### config.mk
export PLATFORM = ihp-sg13g2
export DESIGN_NAME = blackjack_bet_ledger
export DESIGN_NICKNAME = d
export VERILOG_FILES = /design/src/rtl/blackjack_bet_ledger.sv
export SDC_FILE = /design/constraint.sdc
export NUM_CORES = 1
export LEC_CHECK = 0
export BUFFER_PORTS_ARGS = -buffer_cell sg13g2_buf_2
export CORE_AREA = 20 20 194 197
export CTS_BUF_LIST = sg13g2_buf_8
export DETAILED_ROUTE_END_ITERATION = 8
export DIE_AREA = 0 0 214 217
export GPL_ROUTABILITY_DRIVEN = 0
export PLACE_DENSITY_LB_ADDON = 0.25
export SLEW_MARGIN = 20
export SYNTH_ARGS = -nofsm -noshare
export SYNTH_HDL_FRONTEND = slang
export SYNTH_SLANG_ARGS = --single-unit
### constraint.sdc
create_clock -name clk -period 3 [get_ports clk]
set_clock_uncertainty 0.05 [all_clocks]
set_input_delay 0.3 -clock clk [delete_from_list [all_inputs] [get_ports clk]]
set_output_delay 0.3 -clock clk [all_outputs]
set_load 0.01 [all_outputs]
### src/rtl/blackjack_bet_ledger.sv
// Bet/settlement sequencer for blackjack_game_ram: runs read-modify-write passes over
// balance (0), bet (1) and the card counts (2/3), one command at a time.
module blackjack_bet_ledger #(
  parameter int CURRENCY_BITS = 16,
  parameter int MAX_BET       = 500
) (
  input  logic                     clk,
  input  logic                     rst,
  input  logic                     cmd_valid,
  output logic                     cmd_ready,
  input  logic [1:0]               cmd_op,
  input  logic [CURRENCY_BITS-1:0] cmd_bet,
  input  logic [1:0]               cmd_outcome,
  output logic [3:0]               ram_addr,
  output logic [CURRENCY_BITS-1:0] ram_write_data,
  output logic                     ram_write_en,
  input  logic [CURRENCY_BITS-1:0] ram_read_data,
  output logic                     done,
  output logic                     error,
  output logic [CURRENCY_BITS-1:0] balance_out
);
  localparam int CB = CURRENCY_BITS;
  localparam logic [CB-1:0] MAX_BET_C = CB'(MAX_BET);

  localparam logic [1:0] OP_PLACE  = 2'd0;
  localparam logic [1:0] OP_SETTLE = 2'd1;
  localparam logic [1:0] OP_NEWRND = 2'd2;

  localparam logic [1:0] OC_LOSE = 2'd0;
  localparam logic [1:0] OC_PUSH = 2'd1;
  localparam logic [1:0] OC_WIN  = 2'd2;

  typedef enum logic [3:0] {
    S_IDLE, S_RD_BET, S_RD_BAL, S_CALC, S_WR_BAL, S_WR_BET, S_CLR_P, S_CLR_D, S_DONE
  } state_t;

  typedef struct packed {
    logic [1:0]    op;
    logic [CB-1:0] bet;
    logic [1:0]    outcome;
  } cmd_t;

  state_t        state, next_state;
  cmd_t          cmd_q;
  logic [CB-1:0] bet_q;
  logic [CB-1:0] new_bal_q;
  logic          err_q;

  // Settlement math: widest credit is 2.5x bet plus balance, so CB+2 bits never overflow.
  logic [CB+1:0] bet_x, credit, sum;
  logic [CB-1:0] settle_bal;
  logic          place_ok, settle_ok, legal;

  always_comb begin
    bet_x = {2'b00, bet_q};
    case (cmd_q.outcome)
      OC_LOSE: credit = '0;
      OC_PUSH: credit = bet_x;
      OC_WIN:  credit = bet_x << 1;
      default: credit = (bet_x << 1) + (bet_x >> 1);
    endcase
    sum        = {2'b00, ram_read_data} + credit;
    settle_bal = (sum[CB+1:CB] != 2'b00) ? '1 : sum[CB-1:0];
    place_ok   = (cmd_q.bet != '0) && (cmd_q.bet <= MAX_BET_C) &&
                 (cmd_q.bet <= ram_read_data) && (bet_q == '0);
    settle_ok  = (bet_q != '0);
    legal      = (cmd_q.op == OP_PLACE) ? place_ok : settle_ok;
  end

  always_comb begin
    next_state = state;
    case (state)
      S_IDLE:
        if (cmd_valid) begin
          case (cmd_op)
            OP_PLACE, OP_SETTLE: next_state = S_RD_BET;
            OP_NEWRND:           next_state = S_CLR_P;
            default:             next_state = S_DONE;
          endcase
        end
      S_RD_BET: next_state = S_RD_BAL;
      S_RD_BAL: next_state = S_CALC;
      S_CALC:   next_state = legal ? S_WR_BAL : S_DONE;
      S_WR_BAL: next_state = S_WR_BET;
      S_WR_BET: next_state = S_DONE;
      S_CLR_P:  next_state = S_CLR_D;
      S_CLR_D:  next_state = S_DONE;
      S_DONE:   next_state = S_IDLE;
      default:  next_state = S_IDLE;
    endcase
  end

  // RAM port is a pure decode of state so nothing glitches onto write_en between passes.
  always_comb begin
    ram_addr       = 4'd0;
    ram_write_en   = 1'b0;
    ram_write_data = '0;
    case (state)
      S_RD_BET: ram_addr = 4'd1;
      S_WR_BAL: begin
        ram_write_en   = 1'b1;
        ram_write_data = new_bal_q;
      end
      S_WR_BET: begin
        ram_addr       = 4'd1;
        ram_write_en   = 1'b1;
        ram_write_data = (cmd_q.op == OP_PLACE) ? cmd_q.bet : '0;
      end
      S_CLR_P: begin
        ram_addr     = 4'd2;
        ram_write_en = 1'b1;
      end
      S_CLR_D: begin
        ram_addr     = 4'd3;
        ram_write_en = 1'b1;
      end
      default: ;
    endcase
  end

  assign cmd_ready = (state == S_IDLE);
  assign done      = (state == S_DONE);
  assign error     = done & err_q;

  always_ff @(posedge clk) begin
    if (rst) begin
      state       <= S_IDLE;
      cmd_q       <= '0;
      bet_q       <= '0;
      new_bal_q   <= '0;
      err_q       <= 1'b0;
      balance_out <= '0;
    end else begin
      state <= next_state;
      case (state)
        S_IDLE:
          if (cmd_valid) begin
            cmd_q <= '{op: cmd_op, bet: cmd_bet, outcome: cmd_outcome};
            err_q <= (cmd_op == 2'd3);
          end
        S_RD_BAL: bet_q <= ram_read_data;
        S_CALC: begin
          err_q     <= ~legal;
          new_bal_q <= (cmd_q.op == OP_PLACE) ? ram_read_data - cmd_q.bet : settle_bal;
          if (!legal) balance_out <= ram_read_data;
        end
        S_WR_BAL: balance_out <= new_bal_q;
        default: ;
      endcase
    end
  end
endmodule

[After elaboration in Yosys (flattened, before gate mapping)]
Index checks and enable logic that the tools add are counted.
Storage, ports and cells
  output and inout bits: 40
  flip-flop bits (word level): 73
Operators by class
  equal/unequal tests: 15
  bitwise gates (word level): 2
  $lt $le $gt $ge: 2
  $add $sub $neg: 3
  reduce and logical (&&, ||, !) cells: 20
  muxes and demuxes: 16
Operators by type and width (count)
  $mux 16: 4
  $pmux 16 s2: 2
  $pmux 18 s3: 1
  $reduce_bool 16->1: 2
  $pmux 4 s7: 1
  $add 16x18->18: 1
  $add 17x15->18: 1
  $eq 4x3->1 const B: 4
  $le 16x16->1: 1
  $le 16x9->1 const B: 1
  $logic_not 16->1: 1
  $sub 16x16->16: 1
  $eq 4x2->1 const B: 2
  $mux 4: 2
  $pmux 4 s2: 1
  $eq 2x2->1 const B: 3
  $logic_not 2->1: 3
  $pmux 2 s3: 1
  $reduce_and 2->1: 3
  $reduce_bool 2->1: 3
  $reduce_or 2->1: 3
  $eq 2x1->1 const B: 2
  $eq 4x1->1 const B: 1
  $eq 4x4->1 const B: 1
  other kinds (8): 13

[Depth between registers and ports, before layout]
Gate-level depths: netlist of run 1.
  depth in word-level cells: 7
  depth in mapped cells: 18

[Worst setup path after synthesis of run 1]
No wires, ideal clock.
  path type: register to register
  start: register bet_q[6]
  end: register new_bal_q[8]
  arrival time: 2348 ps
  cell stages (with the launch flop): 18
  path buffers: 4
  setup slack: 475 ps
  cell sequence: dfrbpq_1 -> buf_8 -> buf_2 -> nand2_1 -> a221oi_1 -> or3_1 -> nand3_1 -> a221oi_1 -> a21oi_2 -> nor3_2 -> a221oi_1 -> buf_4 -> nor4_2 -> nor4_1 -> nor4_2 -> buf_8 -> a21oi_2 -> o21ai_1
On the way
  longest elaborated chain between the ends: 6
RTL lines
  start: declaration: RTL line 45  | logic [CB-1:0] bet_q;
  start signal: assignment: RTL line 141  | S_RD_BAL: bet_q <= ram_read_data;
  $add 17x15->18: RTL line 60  | default: credit = (bet_x << 1) + (bet_x >> 1);
  $pmux 18 s3 *: RTL line 56  | case (cmd_q.outcome)
  $add 16x18->18 *: RTL line 62  | sum = {2'b00, ram_read_data} + credit;
  $reduce_bool 2->1: RTL line 63  | settle_bal = (sum[CB+1:CB] != 2'b00) ? '1 : sum[CB-1:0];
  $mux 16 *: RTL line 63
  $mux 16 *: RTL line 144  | new_bal_q <= (cmd_q.op == OP_PLACE) ? ram_read_data - cmd_q.bet : settle_bal;
  end signal: assignment: RTL line 144
  end: declaration: RTL line 46  | logic [CB-1:0] new_bal_q;
Every way passes the cells marked *; elsewhere a longest branch is shown, timed or not.
A chain may end at the register's enable or synchronous reset.

[Final worst setup path of run 1]
  start: register cmd_q[1] in the netlist's numbering
  end: register new_bal_q[3]
On the way
  longest elaborated chain between the ends: 6
RTL lines
  start: declaration: RTL line 44  | cmd_t cmd_q;
  start signal: assignment: RTL line 138  | cmd_q <= '{op: cmd_op, bet: cmd_bet, outcome: cmd_outcome};
  $eq 2x2->1, or another cell as far along: RTL line 56
  $pmux 18 s3 *: RTL line 56
  $add 16x18->18 *: RTL line 62
  $reduce_bool 2->1: RTL line 63
  $mux 16 *: RTL line 63
  $mux 16 *: RTL line 144
Marks and branches as above.

==> results of run 1 <==
logic make-up (layout without fill, tap and decap cells):
kind of cell | count (synthesis) | in the layout
AND/OR/NAND/NOR | 494 | 494
AO/OA/AOI/OAI | 316 | 316
buffers and inverters | 183 | 329
flip-flops | 73 | 73
XOR/XNOR | 54 | 54
multiplexers | 10 | 10
other | 2 | 75
through the flow:
step | utilization | instance area [um2] | setup TNS, ns | std cells
finish | 0.512 | 15500 | 0 | 1351
floorplan | - | 14000 | 0 | 1205
CTS | 0.503 | 15200 | 0 | 1321
global route | 0.512 | 15500 | -0.318 | 1351
detailed placement | 0.488 | 14700 | 0 | 1295
global placement | 0.488 | 14700 | 0 | 1295
worst max path at each step:
stage	end	slack (ns)	depth (start not counted)
after global routing	new_bal_q[3]	-0.23	31
after CTS	new_bal_q[7]	0.12	16
after floorplan	new_bal_q[8]	0.47	17
final	new_bal_q[3]	0.0007	31
after detailed placement	new_bal_q[8]	0.0005	15
after global placement	new_bal_q[3]	0.17	16
cell usage after synthesis, types with 25 or more instances:
library cell    n
a21oi_1       104
a221oi_1       32
a22oi_1        35
and2_1         25
buf_1         104
dfrbpq_1       73
inv_1          53
nand2_1       153
nand2b_1       25
nand3_1        44
nor2_1         73
nor3_1         63
o21ai_1       116
xnor2_1        42
power breakdown:
group          total, mW  internal (mW)  switching (mW)
clock              0.711          0.419           0.291
combinational      0.751          0.287           0.465
sequential          1.49           1.43          0.0642
worst reg2reg max path: cells and delay by family, from the launching register on:
| family | cells | stage delay [ns] |
|---|---|---|
| flops | 1 | 0.25 |
| buf+inv | 23 | 1.73 |
| simple gates | 3 | 0.39 |
| xor+xnor | 1 | 0.11 |
| compound gates | 4 | 0.33 |
final cells by class:
class                      instances  area, um2  area share
clock buffer                      17        401      0.0259
timing repair buffer             250       2060       0.133
inverter                          55        303      0.0196
multi-input combinational        874       8550       0.552
clock inverter                     7       38.1     0.00246
tie                               75        544      0.0352
sequential                        73       3580       0.231
state kept, by name, indices dropped and copies added (netlist names):
register,flops
bet_q,16
balance_out,16
err_q,1
new_bal_q,16
cmd_q,20
state,4
timing repair:
item	in CTS	in global routing
setup buffers	2	30
endpoints found under the setup margin	6	15
resized for setup	0	7
pin swaps	1	11
per-layer routing:
layer,up-vias,part of all wire,global-route usage,wire [um]
Metal5,-,0.00077,0,26
Metal4,4,0.044,0,1490
Metal3,250,0.46,0.159,15500
Metal2,3932,0.50,0.229,16900
Metal1,4319,-,-,-
==> out/qor.txt, run 1 <==
Buffers on Ports = 76
synth warn = 1
drt first pass iters = 4
vias in the first global route = 8146
hold path endpoint = cmd_q[10]
Max VDD drop = 4250 uV
Hold WC Path Type = in -> reg
Skew-Pair Late Insertion Delay = 0.23 ns
Yosys cell types = 35
Worst Setup SP = cmd_q[1]
Hold Path Cell Cnt = 2
number of max-cap violations = 0
CTS Sinks = 73
commonest non-fill, non-tap cell in the layout = nand2_1
Core Box Area = 30200 um2
CP max FO = 8
mean post-synth cell area = 11.9 um2
proportion of layout cells with a drive suffix above 1 = 0.0977
final hold slack = 0.169 ns
largest net degree at the start of global routing = 17
final slew viol count = 0
TritonCTS clock tree = done
post-synthesis simple-gate area fraction = 0.323
Via density = 6.30
crit path kind = reg -> reg
main flop type after synthesis = dfrbpq_1
Worst R2R Setup Slack = 0.0007 ns
RR Startpoint = cmd_q[1]
minimum clock period = 3.00 ns
Die Wd = 214 um
initial antenna violation count = 0
Seq/Total Area, Yosys = 0.266
Hold Vio Cnt, Final = 0
multiplexer share of the synthesized area = 0.0135
overall power = 2.96 mW
failing checks = max-fanout violations
die area = 46400 um2
Place WS = 0.000511 ns
max-fanout violation count = 1
LEAKAGE = 964 nW
Clk Tree Root Cell = buf_8
post-synth top area cell = dfrbpq_1
post-detail-place hpwl = 27100 um
Row Count = 46
WL final = 33900 um
Post-CTS Hold Fix Bufs = 0
CTS HTree Levels = 4
GRT Overall Usage = 0.0954
initial detailed-routing violation count = 511
CTS Buffer Depth = 2
top cell type's share of synthesized area = 0.266
worst slew pin tran = 0.456 ns
Max-slew headroom = 0.818
wire per inst = 25.1 um
Largest stage delay, worst path = 0.25 ns
chip height = 217 um
xor/xnor share of the synthesized area = 0.0582
Synth area leaders = dfrbpq_1 (27%), nand2_1 (8.2%), o21ai_1 (7.8%)
PwrDens = 191 nW/um2
register bit total from synthesis = 73
first-pass GRT wire length = 52500 um
period utilization = 1.00
setup ws final = 0.000717 ns
main combinational cell family by area after synthesis = simple AND/OR/NAND/NOR gates
ANT cells = 0
# setup viols final = 0
Cell Area, Synth = 13500 um2
Worst EP arrival = 3.06 ns
FMAX = 333 MHz
Tap Count = 0
GRT overflow = 0
Critical Path Source Type = flop
# nets final = 1385
fillcell total = 1908
via count = 8505
DR DRC count = 0
Initial Util = 0.446
layout overhead on the synthesized area = 15.0%
Crit path max-delay family = buffers and inverters
TritonCTS buffer count = 17
slowest stage cell, crit path = dfrbpq_2
worst-case reg-to-reg path depth = 31
status = complete, but fails checks
Mapped Cells = 1132
CP Data Required Time = 3.06 ns
CTS clk-pin slew, worst paths = 0.03 ns
most frequent cells in the layout = nand2_1 (152), buf_1 (151), o21ai_1 (116), a21oi_1 (102), buf_2 (91)
crit end category = flop
post-route ant nets = 0
io pins = 79
worst path bufs/invs = 23
hold_sp = rst
complex-gate fraction of the synthesized area = 0.239
Reg-to-Reg End = new_bal_q[3]
most numerous cell on the critical path = buf_1
Power figures use the tool's default switching activity.
==> run 2, diff against run 1 <==
RECOVER_POWER = 50   (was default)
==> run 2 against run 1 <==
The run still ends with max-fanout violations unresolved. Via count decreased by 0.21%. Routed wire length hardly changed. First-iteration DRC count fell by 4.3%. Setup slack improved by 0.0096 ns. Sequential share of layout area is 0.062 points higher. Sequential power is essentially flat. Critical path type unchanged. Largest power group unchanged.
==> out/qor.txt, run 2 (synthesized netlist as in run 1, its figures left out) <==
ANT cells = 0 (unchanged)
Via density = 6.28 (-0.21%)
first-pass GRT wire length = 52500 um (unchanged)
number of max-cap violations = 0 (unchanged)
Max VDD drop = 4240 uV (-0.16%)
status = complete, but fails checks
Max-slew headroom = 0.818 (about the same)
io pins = 79 (unchanged)
final slew viol count = 0 (unchanged)
TritonCTS buffer count = 17 (unchanged)
minimum clock period = 2.99 ns (-0.00955 ns)
GRT overflow = 0 (unchanged)
Buffers on Ports = 76 (unchanged)
FMAX = 334 MHz (+0.32%)
Hold Vio Cnt, Final = 0 (unchanged)
chip height = 217 um (unchanged)
DR DRC count = 0 (unchanged)
failing checks = max-fanout violations
max FFs per register = 20 (unchanged)
Hold WC Path Type = in -> reg
LEAKAGE = 964 nW (about the same)
period utilization = 0.997 (-0.00318)
initial detailed-routing violation count = 489 (-4.3%)
largest net degree at the start of global routing = 17 (unchanged)
CTS HTree Levels = 4 (unchanged)
most frequent cells in the layout = buf_1 (174), nand2_1 (152), o21ai_1 (116), a21oi_1 (102)
CTS Sinks = 73 (unchanged)
vias in the first global route = 8146 (unchanged)
die area = 46400 um2 (unchanged)
CTS clk-pin slew, worst paths = 0.03 ns (about the same)
post-detail-place hpwl = 27100 um (unchanged)
CP Data Required Time = 3.06 ns (about the same)
via count = 8487 (-0.21%)
post-route ant nets = 0 (unchanged)
# setup viols final = 0 (unchanged)
worst slew pin tran = 0.458 ns (+0.00127 ns)
initial antenna violation count = 0 (unchanged)
register with the most flip-flops = cmd_q
TritonCTS clock tree = done
Row Count = 46 (unchanged)
crit path kind = reg -> reg
Initial Util = 0.446 (unchanged)
GRT Overall Usage = 0.0954 (unchanged)
WL final = 33900 um (about the same)
Clk Tree Root Cell = buf_8
CP max FO = 8 (unchanged)
Largest stage delay, worst path = 0.25 ns (about the same)
Core Box Area = 30200 um2 (unchanged)
proportion of layout cells with a drive suffix above 1 = 0.0807 (-0.0170)
Die Wd = 214 um (unchanged)
dpl cell area = 14700 um2 (unchanged)
PwrDens = 191 nW/um2 (about the same)
wire per inst = 25.1 um (about the same)
most numerous cell on the critical path = buf_1
Worst EP arrival = 3.05 ns (about the same)
overall power = 2.95 mW (-0.28%)
Skew-Pair Late Insertion Delay = 0.23 ns (about the same)
max-fanout violation count = 1 (unchanged)
Critical Path Source Type = flop
crit end category = flop
post-route cell area = 15400 um2 (-0.27%)
layout overhead on the synthesized area = 14.7%
slowest stage cell, crit path = dfrbpq_2
Tap Count = 0 (unchanged)
commonest non-fill, non-tap cell in the layout = buf_1
drt first pass iters = 4 (unchanged)
# nets final = 1385 (unchanged)
CTS Buffer Depth = 2 (unchanged)
==> run 2: per-layer routing <==
layer	global-route usage	wire, um	vias to the layer above
Metal5	0	24	-
Metal4	0	1450	4
Metal3	0.159	15500	242
Metal2	0.229	16900	3920
Metal1	-	-	4321
==> run 2: timing repair <==
action	in CTS	in global routing
setup endpoints to repair	6	15
pin swaps	1	11
resized for setup	0	7
hold endpoints to repair	0	0
hold buffers	0	0
setup buffers	2	30
==> run 2: power breakdown <==
part           internal (mW)  total [mW]  switching [mW]
combinational          0.280       0.744           0.464
clock                  0.419       0.710           0.290
sequential              1.43        1.49          0.0637
==> run 2: area by class of cell <==
type                            count  area [um2]
Inverter                           55         303
Sequential cell                    73        3580
Clock inverter                      7        38.1
Clock buffer                       17         401
Tie cell                           75         544
Multi-Input combinational cell    874        8550
Timing Repair Buffer              250        2020
Fill cell                        1918       14800
==> run 2: through the flow <==
step           std cells  hold slack (ns)  utilization  setup slack (ns)  TNS (ns)
3_5_place_dp        1295            0.261        0.488          0.000511         0
3_3_place_gp        1295            0.255        0.488             0.167         0
6_report            1351            0.184        0.511            0.0103         0
4_1_cts             1321            0.155        0.503             0.117         0
5_1_grt             1351            0.167        0.511            -0.231    -0.318
2_1_floorplan       1205            0.224            -             0.475         0
==> run 2: critical path: cells and delay by family (launching register included) <==
kind / cells / cell delay, ns
buffers and inverters: 23 / 1.71
AND/OR/NAND/NOR: 3 / 0.39
AO/OA/AOI/OAI: 4 / 0.34
flip-flops: 1 / 0.25
XOR/XNOR: 1 / 0.11
==> run 2: worst paths after layout <==
check        slack [ns]  cells after the start            to       start
max                0.01                     31  new_bal_q[3]    cmd_q[1]
min                0.18                      3     cmd_q[10]  cmd_bet[8]
max reg2reg        0.01                     31  new_bal_q[3]    cmd_q[1]
min reg2reg        0.26                      2     cmd_q[18]   cmd_q[18]
==> run 3, diff against run 2 <==
CELL_PAD_IN_SITES_DETAIL_PLACEMENT = 1   (was default)
CELL_PAD_IN_SITES_GLOBAL_PLACEMENT = 1   (was default)
==> run 3 against run 2 <==
The run still ends with max-fanout violations unresolved. Critical endpoint is now new_bal_q[2]. Setup slack better by 0.082 ns. Cell area down 0.76%. First-iteration DRC count increased by 0.20%. Routed wire length rose by 11%. Final cell count fell by 2.0%. Global-route usage is 1.2 points higher. Critical path depth fell by 14. Largest power group unchanged. Non-clock buffer count decreased by 27.
==> out/qor.txt, run 3 (synthesized netlist as in run 1, its figures left out) <==
status = complete, but fails checks
failing checks = max-fanout violations
post-route cell area = 15300 um2 (-0.76%)
WL Metal2 = 20100 um (+19%)
RR Startpoint = bet_q[4]
via count = 8557 (+0.82%)
switching part of the total power = 0.291 (+0.0132)
chip height = 217 um (unchanged)
io pins = 79 (unchanged)
CTS Buffer Depth = 2 (unchanged)
Row Count = 46 (unchanged)
Skew-Pair Late Insertion Delay = 0.24 ns (about the same)
layout overhead on the synthesized area = 13.8%
LEAKAGE = 845 nW (-12%)
crit end category = flop
number of max-cap violations = 0 (unchanged)
Gate power share = 0.256 (+0.003)
Pint = 2.12 mW (-0.21%)
Post-CTS Hold Fix Bufs = 0 (unchanged)
CTS HTree Levels = 4 (unchanged)
initial detailed-routing violation count = 490 (+0.20%)
minimum clock period = 2.91 ns (-0.0823 ns)
Reg-to-Reg End = new_bal_q[2]
Clk Tree Root Cell = buf_8
register with the most flip-flops = cmd_q
GRT overflow = 0 (unchanged)
Buffers on Ports = 76 (unchanged)
Largest stage delay, worst path = 0.23 ns (-0.02 ns)
PwrDens = 196 nW/um2 (+2.4%)
FMAX = 344 MHz (+2.8%)
WL final = 37800 um (+11%)
Max VDD drop = 7220 uV (+70%)
post-route ant nets = 0 (unchanged)
Non-Filler Instances = 1324 (-2.0%)
Tap Count = 0 (unchanged)
Max-slew headroom = 0.823 (+0.00554)
largest net degree at the start of global routing = 17 (unchanged)
max FFs per register = 20 (unchanged)
final slew viol count = 0 (unchanged)
die area = 46400 um2 (unchanged)
Critical Path Source Type = flop
area occupied by multi-input gates = 8580 um2 (+0.36%)
Via density = 6.46 (+2.9%)
DR WL Metal3 = 16200 um (+4.2%)
commonest non-fill, non-tap cell in the layout = nand2_1
slowest stage cell, crit path = a22oi_1
max-fanout violation count = 1 (unchanged)
crit path kind = reg -> reg
most frequent cells in the layout = nand2_1 (151), buf_1 (143), o21ai_1 (116), a21oi_1 (101)
routed length on Metal4 = 1550 um (+7.0%)
dpl cell area = 14700 um2 (about the same)
fillcell total = 2370 (+24%)
CP max FO = 7 (-1)
hold path endpoint = cmd_q[14]
ANT cells = 0 (unchanged)
Reg area = 3580 um2 (+0.10%)
CP Data Required Time = 3.07 ns (about the same)
final core occ = 0.507 (-0.00390)
wire per inst = 28.6 um (+14%)
sequential power share = 0.500 (-0.006)
first-pass GRT wire length = 58300 um (+11%)
TritonCTS clock tree = done
period utilization = 0.969 (-0.0274)
vias in the first global route = 8491 (+4.2%)
drt first pass iters = 5 (+1)
Worst R2R Setup Slack = 0.09 ns (+0.08 ns)
clock share of power = 0.244 (+0.003)
# setup viols final = 0 (unchanged)
TritonCTS buffer count = 17 (unchanged)
Initial Util = 0.446 (unchanged)
GRT Overall Usage = 0.107 (+0.0117)
RSZ-0062 raised after global routing = yes
worst slew pin tran = 0.444 ns (-0.0139 ns)
CTS clk-pin slew, worst paths = 0.03 ns (about the same)
DR DRC count = 0 (unchanged)
worst-case reg-to-reg path depth = 17 (-45%)
Worst EP arrival = 2.98 ns (-0.07 ns)
Hold Vio Cnt, Final = 0 (unchanged)
proportion of layout cells with a drive suffix above 1 = 0.0906 (+0.00995)
CTS Sinks = 73 (unchanged)
hold_sp = cmd_bet[12]
Placed Cells incl. Taps = 1289 (-0.46%)
Hold Path Cell Cnt = 3 (unchanged)
cells traversed along the worst timing path = o21ai_1 -> a22oi_1 -> buf_1 -> a221oi_1 -> or4_1 -> nand3_1 -> and2_1 -> or4_1 -> a221oi_1 -> o21ai_1 -> buf_2 -> nor4_1 -> nor4_2 -> buf_2 -> buf_1 -> a21oi_1 -> nor2b_1
# nets final = 1358 (-1.9%)
Hold WC Path Type = in -> reg
post-detail-place hpwl = 30300 um (+12%)
initial antenna violation count = 0 (unchanged)
Core Box Area = 30200 um2 (unchanged)
NetSw = 872 uW (+6.5%)
Die Wd = 214 um (unchanged)
## run 3: changes by cell type in the layout (fill, tap and decap cells not counted), sizes merged
| cell | delta |
|---|---|
| buf | -27 |
## run 3: worst max path at each step
stage	from	endpoint	slack, ns	cells past startpoint
after floorplan	bet_q[6]	new_bal_q[8]	0.47	17
after global placement	bet_q[1]	new_bal_q[0]	0.11	16
after detailed placement	bet_q[1]	new_bal_q[0]	-0.01	16
after CTS	bet_q[4]	new_bal_q[3]	0.09	16
after global routing	bet_q[4]	new_bal_q[5]	-0.08	16
final	bet_q[4]	new_bal_q[2]	0.09	17
## run 3: power groups by stage
| stage | clock, mW | combinational [mW] | sequential, mW |
|---|---|---|---|
| 6_report | 0.731 | 0.768 | 1.50 |
| 5_1_grt | 0.790 | 0.847 | 1.50 |
| 4_1_cts | 0.741 | 0.746 | 1.49 |
| 3_5_place_dp | 0 | 0.737 | 1.51 |
| 3_3_place_gp | 0 | 0.721 | 1.51 |
| 2_1_floorplan | 0 | 0.541 | 1.46 |
## run 3: cell type report
class	count	share of cell area
clock buffers	17	0.0262
repair buffers	223	0.122
multi-input cells	874	0.560
tie cells	75	0.0355
clock inverters	7	0.00249
flip-flops and latches	73	0.234
inverters	55	0.0199
## run 3: timing repair
item,4_1_cts,5_1_grt
setup buffers,2,9
gates resized for setup,0,22
endpoints found under the setup margin,5,22
pin swaps,1,18
## run 3: metrics by stage
step / TNS [ns] / total power [mW] / hold WS [ns] / setup WS, ns
floorplan: 0 / 2.00 / 0.224 / 0.475
global placement: 0 / 2.23 / 0.249 / 0.108
detailed placement: -0.0238 / 2.24 / 0.250 / -0.0149
CTS: 0 / 2.98 / 0.166 / 0.0924
global route: -0.473 / 3.14 / 0.133 / -0.0820
finish: 0 / 3.00 / 0.183 / 0.0926
## run 3: critical path, delay by kind of cell (launching register included)
family	cells	cell delay (ns)
compound gates	6	1.04
simple gates	7	1.03
flops	1	0.22
buf+inv	4	0.47
## run 3: per-layer routing
metal   vias up  part of all wire  GRT usage
Metal4        6             0.041    0.00592
Metal3      253              0.43      0.163
Metal2     4028              0.53      0.271
Metal5        -           0.00026          0
Metal1     4270                 -          -
